## src/rtl/pwm_fade_ctrl.sv

```systemverilog
// pwm_fade_ctrl: accepts fade commands and ramps a registered PWM duty value
// toward a target. The duty changes by a fixed step once per PWM period and
// then holds for a programmable number of periods. A completion pulse marks
// the end of a fade. An abort leaves the duty value where it is.
module pwm_fade_ctrl #(
  parameter int PD_CNT = 8
) (
  input  logic              clk,
  input  logic              rst,
  input  logic              cmd_valid,
  output logic              cmd_ready,
  input  logic [PD_CNT-1:0] cmd_target,
  input  logic [PD_CNT-1:0] cmd_step,
  input  logic [PD_CNT-1:0] cmd_hold,
  input  logic              abort,
  output logic [PD_CNT-1:0] duty_cnt,
  output logic              busy,
  output logic              done
);

  typedef enum logic [1:0] {
    IDLE = 2'd0,
    RAMP = 2'd1,
    HOLD = 2'd2
  } state_e;

  localparam logic [PD_CNT-1:0] ONE = {{(PD_CNT-1){1'b0}}, 1'b1};

  state_e              state_q;
  logic [PD_CNT-1:0]   presc_q, presc_d;
  logic [PD_CNT-1:0]   duty_q;
  logic [PD_CNT-1:0]   target_q, step_q, hold_q;
  logic [PD_CNT-1:0]   hold_cnt_q;
  logic                ready_q, busy_q, done_q;

  logic                tick;
  logic                ramp_up;
  logic                ramp_last;
  logic [PD_CNT:0]     diff_x;
  logic [PD_CNT-1:0]   ramp_d;

  // One tick per PWM period: the last count of the prescaler.
  assign tick    = &presc_q;
  assign presc_d = presc_q + ONE;

  // Free-running prescaler that sets the PWM period.
  always_ff @(posedge clk) begin
    // NOTE: all state in clocked blocks uses non-blocking assignment so every
    // register samples the values from before the edge, regardless of order.
    if (!rst) begin
      presc_q <= '0;
    end else begin
      presc_q <= presc_d;
    end
  end

  // Next ramp value: distance to target is taken one bit wider so the
  // "close enough" decision can never be fooled by wrap-around. When the
  // remaining distance exceeds the step, moving by the step stays strictly
  // between duty and target, so the narrow add/subtract cannot overflow.
  always_comb begin
    // NOTE: every output of a combinational block gets a default first, so no
    // path leaves it unassigned and no latch is inferred.
    ramp_up   = 1'b0;
    diff_x    = '0;
    ramp_last = 1'b0;
    ramp_d    = duty_q;
    if ({1'b0, target_q} >= {1'b0, duty_q}) begin
      ramp_up = 1'b1;
      diff_x  = {1'b0, target_q} - {1'b0, duty_q};
    end else begin
      diff_x  = {1'b0, duty_q} - {1'b0, target_q};
    end
    ramp_last = (diff_x <= {1'b0, step_q});
    if (ramp_last) begin
      ramp_d = target_q;
    end else if (ramp_up) begin
      ramp_d = duty_q + step_q;
    end else begin
      ramp_d = duty_q - step_q;
    end
  end

  // Fade sequencer: command acceptance, ramping, holding, abort and the
  // registered handshake/status outputs.
  always_ff @(posedge clk) begin
    if (!rst) begin
      // NOTE: the latched command fields are cleared too; they are only a few
      // registers and a known value keeps the ramp logic quiet after reset.
      state_q    <= IDLE;
      duty_q     <= '0;
      target_q   <= '0;
      step_q     <= '0;
      hold_q     <= '0;
      hold_cnt_q <= '0;
      ready_q    <= 1'b0;
      busy_q     <= 1'b0;
      done_q     <= 1'b0;
    end else begin
      done_q <= 1'b0;
      case (state_q)
        IDLE: begin
          if (cmd_valid && ready_q) begin
            target_q <= cmd_target;
            step_q   <= (cmd_step == '0) ? ONE : cmd_step;
            hold_q   <= cmd_hold;
            state_q  <= RAMP;
            ready_q  <= 1'b0;
            busy_q   <= 1'b1;
          end else begin
            ready_q  <= 1'b1;
          end
        end
        RAMP: begin
          if (abort) begin
            state_q <= IDLE;
            ready_q <= 1'b1;
            busy_q  <= 1'b0;
          end else if (tick) begin
            duty_q <= ramp_d;
            if (ramp_last) begin
              state_q    <= HOLD;
              hold_cnt_q <= hold_q;
            end
          end
        end
        HOLD: begin
          if (abort) begin
            state_q <= IDLE;
            ready_q <= 1'b1;
            busy_q  <= 1'b0;
          end else if (tick) begin
            if (hold_cnt_q == '0) begin
              state_q <= IDLE;
              ready_q <= 1'b1;
              busy_q  <= 1'b0;
              done_q  <= 1'b1;
            end else begin
              hold_cnt_q <= hold_cnt_q - ONE;
            end
          end
        end
        default: begin
          state_q <= IDLE;
          ready_q <= 1'b1;
          busy_q  <= 1'b0;
        end
      endcase
    end
  end

  assign cmd_ready = ready_q;
  assign busy      = busy_q;
  assign done      = done_q;
  assign duty_cnt  = duty_q;

endmodule

```

## config.mk

```make
export PLATFORM = asap7
export DESIGN_NAME = pwm_fade_ctrl
export DESIGN_NICKNAME = d
export VERILOG_FILES = /design/src/rtl/pwm_fade_ctrl.sv
export SDC_FILE = /design/constraint.sdc
export NUM_CORES = 1
export LEC_CHECK = 0
export ABC_AREA = 1
export BUFFER_PORTS_ARGS = -buffer_cell BUFx2_ASAP7_75t_R
export CAP_MARGIN = 5
export CORE_MARGIN = 3
export CORE_UTILIZATION = 30
export CORNER = TC
export DETAILED_ROUTE_END_ITERATION = 8
export PLACE_DENSITY = 0.55
export RECOVER_POWER = 50
export SETUP_SLACK_MARGIN = 5.0
export SYNTH_ARGS = -nofsm -noshare
export SYNTH_HDL_FRONTEND = slang
export SYNTH_SLANG_ARGS = --single-unit
```

## constraint.sdc

```tcl
# times in ps, capacitances in fF
create_clock -name clk -period 1000 [get_ports clk]
set_input_delay 50 -clock clk [delete_from_list [all_inputs] [get_ports clk]]
set_output_delay 50 -clock clk [all_outputs]
set_load 0.5 [all_outputs]
```

==> results.json, run 1 <==
{
  "clockBufferDepth": 2,
  "critPathKind": "reg -> reg",
  "postSynthAreaPerCell_sq_um": 0.1157,
  "rows": 56,
  "crit_required_ps": 1060,
  "r2r-start": "duty_cnt[0]",
  "mostFrequentLayoutCells": "INVx1, NOR2x1, AOI21x1, NAND2x1",
  "fin_crit_sh_pct": 68.33,
  "die_area_sq_um": 465.9,
  "diodes": 0,
  "cts_setup_buffers": 0,
  "clockRootBuffer": "BUFx4",
  "status": "finished, final reports clean",
  "seqPwrFrac_pct": 30.9,
  "leakagePower_nw": 66.57,
  "h-tree-depth": 2,
  "ys_async_sr_fraction_pct": 0,
  "insertion_delay_ps": 63,
  "cts_num_sinks": 53,
  "internal_power_uw": 129.6,
  "final_common_cell": "INVx1",
  "die_w_um": 21.59,
  "seq_area_sq_um": 15.45,
  "path_clk_slew_ps": 32,
  "ios": 39,
  "hold_path_class": "in -> reg",
  "cp_max_fo": 18,
  "fin_util_pct": 33.10,
  "syn_to_final_growth_pct": 6.822,
  "setup_viol": 0,
  "maxSlewViolCount": 0,
  "crit_arrival_ps": 743,
  "power.density_mw_per_mm2": 2894,
  "cp-end-kind": "flop",
  "tns_ps": 0,
  "drt_iter0_drc": 65,
  "relSlewSlack_pct": 35.20,
  "hold_violations": 0,
  "grt_pass1_vias": 4752,
  "p_clk_share_pct": 19.7,
  "syn_area_sq_um": 72.87,
  "postSynthCellCount": 630,
  "start_kind": "flop",
  "startpoint": "duty_cnt[0]",
  "fillers": 1163,
  "wl_per_cell_um": 2.055,
  "synth.distinct_cells": 32,
  "post-place-cells": 757,
  "switchingPower_uw": 95.62,
  "dr.pass1.iters": 4,
  "cts_hold_buf": 0,
  "viasPerCell": 6.599,
  "start_util_pct": 30.99,
  "port_buffers": 38,
  "wl_m2_um": 626,
  "grt_util_all_layers_pct": 4.122,
  "cts_buffers": 5,
  "holdWs_ps": 4.981,
  "overflow": 0,
  "syn_nets": 662,
  "holdCritStartpoint": "cmd_target[5]",
  "wl_um": 1572,
  "hpwl_um": 1284,
  "cap_violations": 0,
  "vias": 5048,
  "final_antenna_net_count": 0,
  "synth_ff_type": "DFFHQNx1",
  "grt_max_degree": 33,
  "dr_wl_m3_um": 769,
  "max_freq_mhz": 1464,
  "rsz0062_at_grt": "no",
  "drive_above_1_share_pct": 25.88,
  "fp.dieH_um": 21.59,
  "cts_resized": 0,
  "ys_warn_count": 1,
  "fin_cells": 765,
  "wl_m4_um": 97,
  "core_sq_um": 235.1,
  "finalWorstPathRequiredPeriod_ps": 683.3,
  "gp_congestion": 0.5577,
  "ir_drop_v": 0.0007868,
  "synth_seq_cells": 53,
  "max_slew.worst_pin.slew_ps": 207.4,
  "multiInputGateArea_sq_um": 50.72,
  "skew_ps": 5.602,
  "finalNetCount": 684,
  "pwr-share-comb_pct": 49.4,
  "swShare_pct": 42.45,
  "ys_seq_area_share_pct": 21.21,
  "drc": 0,
  "cts_tree": "done",
  "grt_pass1_wl_um": 2441
}
-- cell type report --
cell class | instances | area share [%]
Sequential cell | 53 | 19.85
Tap cell | 112 | 4.196
Clock buffer | 7 | 1.367
Multi-Input combinational cell | 459 | 65.16
Timing Repair Buffer | 40 | 3.746
Inverter | 93 | 5.263
Clock inverter | 1 | 0.4121
-- worst paths after layout --
path | endpoint | slack [ps] | depth (start not counted)
min | target_q[5] | 5 | 2
min reg2reg | busy | 62 | 2
max reg2reg | hold_cnt_q[4] | 317 | 16
max | hold_cnt_q[4] | 317 | 16
-- flip-flops by register name, summed over array words and instances (netlist names) --
signal,cells
busy,1
hold_cnt_q,8
duty_cnt,8
hold_q,8
done,1
presc_q,8
target_q,8
state_q,2
step_q,8
cmd_ready,1
-- Yosys cell counts (2+ instances only) --
cell	instances	area, sq um
AOI21x1	62	7.232
NAND2x2	9	1.312
AOI22x1	5	0.7290
NOR2x2	6	0.8748
XOR2x2	26	4.170
FAx1	4	0.8165
INVx1	85	3.718
BUFx6f	8	1.166
NAND3x1	23	3.689
AND3x1	15	1.312
INVx2	6	0.3499
NOR3x1	5	0.8019
AO21x1	37	3.237
XNOR2x2	7	1.123
XNOR2x1	2	0.3499
NOR2x1	68	5.949
OAI21x1	53	6.182
AND2x2	17	1.487
OA211x2	5	0.5832
NAND2x1	61	5.336
OA21x2	49	5.001
BUFx2	15	1.094
DFFHQNx1	53	15.45
-- power groups by stage --
stage	clock, mW	sequential [mW]	combinational, mW
3_5_place_dp	0	0.0725	0.112
4_1_cts	0.0453	0.0697	0.112
2_1_floorplan	0	0.0717	0.104
5_1_grt	0.0473	0.0699	0.117
3_3_place_gp	0	0.0724	0.112
6_report	0.0444	0.0697	0.111
-- worst max-delay path: stages, from the launching register on --
cell,delay [ps]
DFFHQNx1,66
INVx1,26
NAND2x1,38
FAx1,54
INVx1,35
AOI21x1,18
OAI21x1,95
NAND2x1,48
AO21x1,41
NAND2x1,18
NAND2x1,12
NOR2x1,14
AOI21x1,12
AOI21x1,71
OAI21x1,72
NAND3x1,32
AOI21x1,13
-- kinds of logic after synthesis --
group	count (synthesis)	share of synthesized area (%)
buf+inv	118	9.184
xor+xnor	35	7.743
flops	53	21.21
fa+ha+maj	4	1.120
compound gates	212	31.67
simple gates	208	29.07
-- layer usage --
layer	vias to the layer above	part of all wire, %	GRT usage [%]
M4	38	6.2	1.305
M1	2081	-	-
M2	2776	40	8.609
M5	2	5.0	1.642
M7	-	0	0
M6	0	0	0
M3	151	49	8.417
-- per-stage QoR --
| stage | worst slack, ps | instance area, sq um | power (mW) |
|---|---|---|---|
| 2_1_floorplan | 489.1 | 72.87 | 0.1756 |
| 3_3_place_gp | 337.1 | 76.62 | 0.1845 |
| 3_5_place_dp | 330.5 | 76.62 | 0.1843 |
| 4_1_cts | 327.3 | 78.00 | 0.2272 |
| 5_1_grt | 279.6 | 77.84 | 0.2345 |
| 6_report | 316.7 | 77.84 | 0.2253 |
Note: power is estimated with default switching activity, not from simulation.
==> inputs of run 2 (changes only) <==
==> constraint.sdc (replaced) <==
# times in ps, capacitances in fF
create_clock -name clk -period 635 [get_ports clk]
set_input_delay 31.75 -clock clk [delete_from_list [all_inputs] [get_ports clk]]
set_output_delay 31.75 -clock clk [all_outputs]
set_load 0.5 [all_outputs]
==> run 2 against run 1 <==
Fmax is 15% higher. Total power increased by 52%. First-iteration DRC count up 1.5%. Non-clock buffer count grew 26. Sequential share of layout area fell by 0.34 points. Count of clock-buffer cells in the layout shrank 1. Wire length increased by 2.2%.
==> results.json, run 2 (synthesis gave the netlist of run 1 again) <==
{
  "cts_buffers": 5,
  "h-tree-depth": 2,
  "fillers": 1163,
  "p_clk_share_pct": 15.1,
  "wl_per_cell_um": 2.032,
  "rsz0062_at_grt": "no",
  "drt_iter0_drc": 66,
  "final_antenna_net_count": 0,
  "seqPwrFrac_pct": 32.0,
  "start_kind": "flop",
  "final_common_cell": "INVx1",
  "diodes": 0,
  "hold_depth": 3,
  "clockRootBuffer": "BUFx4",
  "ios": 39,
  "grt_util_all_layers_pct": 4.201,
  "tns_ps": 0,
  "cts_setup_buffers": 0,
  "dr.pass1.iters": 3,
  "vias": 5142,
  "place_ws_ps": 45.56,
  "cp.buffers_inverters": 3,
  "post-place-cells": 763,
  "wl_um": 1607,
  "power.density_mw_per_mm2": 4310,
  "crit_arrival_ps": 642,
  "max_freq_mhz": 1678,
  "rows": 56,
  "port_buffers": 38,
  "cp_max_fo": 14,
  "finalWorstPathRequiredPeriod_ps": 595.8,
  "relSlewSlack_pct": 48.94,
  "switchingPower_uw": 149.9,
  "fin_crit_sh_pct": 93.83,
  "hold_path_class": "in -> reg",
  "syn_to_final_growth_pct": 8.683,
  "hold_violations": 0,
  "path_clk_slew_ps": 33,
  "path_depth": 18,
  "grt_max_degree": 33,
  "drive_above_1_share_pct": 28.87,
  "hpwl_um": 1299,
  "critPathKind": "reg -> reg",
  "clockBufferDepth": 2,
  "internal_power_uw": 191.5,
  "die_w_um": 21.59,
  "leakagePower_nw": 68.08,
  "grt_pass1_vias": 4891,
  "skew_ps": 5.728,
  "drc": 0,
  "ir_drop_v": 0.001234,
  "start_util_pct": 30.99,
  "insertion_delay_ps": 61,
  "cts_num_sinks": 53,
  "status": "finished, final reports clean",
  "gp_congestion": 0.5536,
  "fp.dieH_um": 21.59,
  "path_cells": "INVx2 -> NAND2x1 -> FAx1 -> INVx1 -> AOI21x1 -> OAI21x1 -> BUFx3 -> NOR2x1 -> AOI21x1 -> AOI21x1 -> OAI21x1 -> FAx1 -> NAND2x1 -> AO21x1 -> XOR2x2 -> NAND2x1 -> NAND2x1 -> AOI21x1",
  "cts_tree": "done",
  "setup_viol": 0,
  "slowest_delay_ps": 79,
  "swShare_pct": 43.90,
  "power_uw": 341.4,
  "crit_required_ps": 681,
  "mostFrequentLayoutCells": "INVx1, NOR2x1, AOI21x1, BUFx2, NAND2x1",
  "viasPerCell": 6.501,
  "holdWs_ps": 3.246,
  "crit_path_top_delay_cell": "OAI21x1",
  "path_delay_family": "compound AO/OA/AOI/OAI gates",
  "cap_violations": 0,
  "core_sq_um": 235.1,
  "r2r_cells": 18,
  "setup_slack_ps": 39.20,
  "grt_pass1_wl_um": 2542,
  "max_slew.worst_pin.slew_ps": 163.4,
  "finalNetCount": 710,
  "die_area_sq_um": 465.9,
  "maxSlewViolCount": 0,
  "overflow": 0,
  "pwr-share-comb_pct": 52.9,
  "cp-end-kind": "flop",
  "fin_cells": 791
}
==> run 2: cell types whose count changed in the layout (fill, tap and decap cells not counted), sizes merged <==
cell	before	now
INV	93	95
BUF	47	72
CKINVDC	1	0
==> run 2: worst paths after layout <==
kind / from / to / slack [ps]
setup / recovery: duty_cnt[0] / duty_cnt[6] / 39
hold / removal: abort / done / 3
setup reg to reg: duty_cnt[0] / duty_cnt[6] / 39
hold reg to reg: busy / busy / 63
==> run 2: final cells by class <==
class,instances,area (sq um),area share (%)
multi-input cells,459,50.72,64.05
flip-flops and latches,53,15.45,19.51
repair buffers,66,4.884,6.167
inverters,93,4.112,5.191
well taps,112,3.266,4.124
clock buffers,6,0.5832,0.7364
clock inverters,2,0.1750,0.2209
==> run 2: worst reg2reg max path: stages (launching register included) <==
cell and delay, ps:
DFFHQNx1 68, INVx2 19, NAND2x1 37, FAx1 56, INVx1 36, AOI21x1 18, OAI21x1 79, BUFx3 52
NOR2x1 15, AOI21x1 23, AOI21x1 15, OAI21x1 21, FAx1 33, NAND2x1 23, AO21x1 23, XOR2x2 28
NAND2x1 14, NAND2x1 12, AOI21x1 12
==> run 2: timing repair <==
item                      4_1_cts  5_1_grt
hold buffers                   20        0
hold endpoints to repair       21        0
resized for setup               0        0
==> run 2: power groups by stage <==
stage          clock (mW)  combinational [mW]  sequential (mW)
2_1_floorplan           0               0.164            0.113
3_3_place_gp            0               0.180            0.114
3_5_place_dp            0               0.179            0.114
4_1_cts            0.0532               0.182            0.109
5_1_grt            0.0553               0.191            0.110
6_report           0.0514               0.181            0.109
==> run 2: stage by stage <==
step	util (%)	instance area [sq um]
2_1_floorplan	-	72.87
3_3_place_gp	32.81	77.14
3_5_place_dp	32.81	77.14
4_1_cts	33.75	79.36
5_1_grt	33.68	79.20
6_report	33.68	79.20
==> run 2: per-layer routing <==
layer	track usage, %	routed length, um	up-vias
M7	0	0	-
M6	0	0	0
M4	1.238	102	38
M2	9.345	656	2819
M1	-	-	2133
M5	1.189	64	2
M3	8.519	783	150
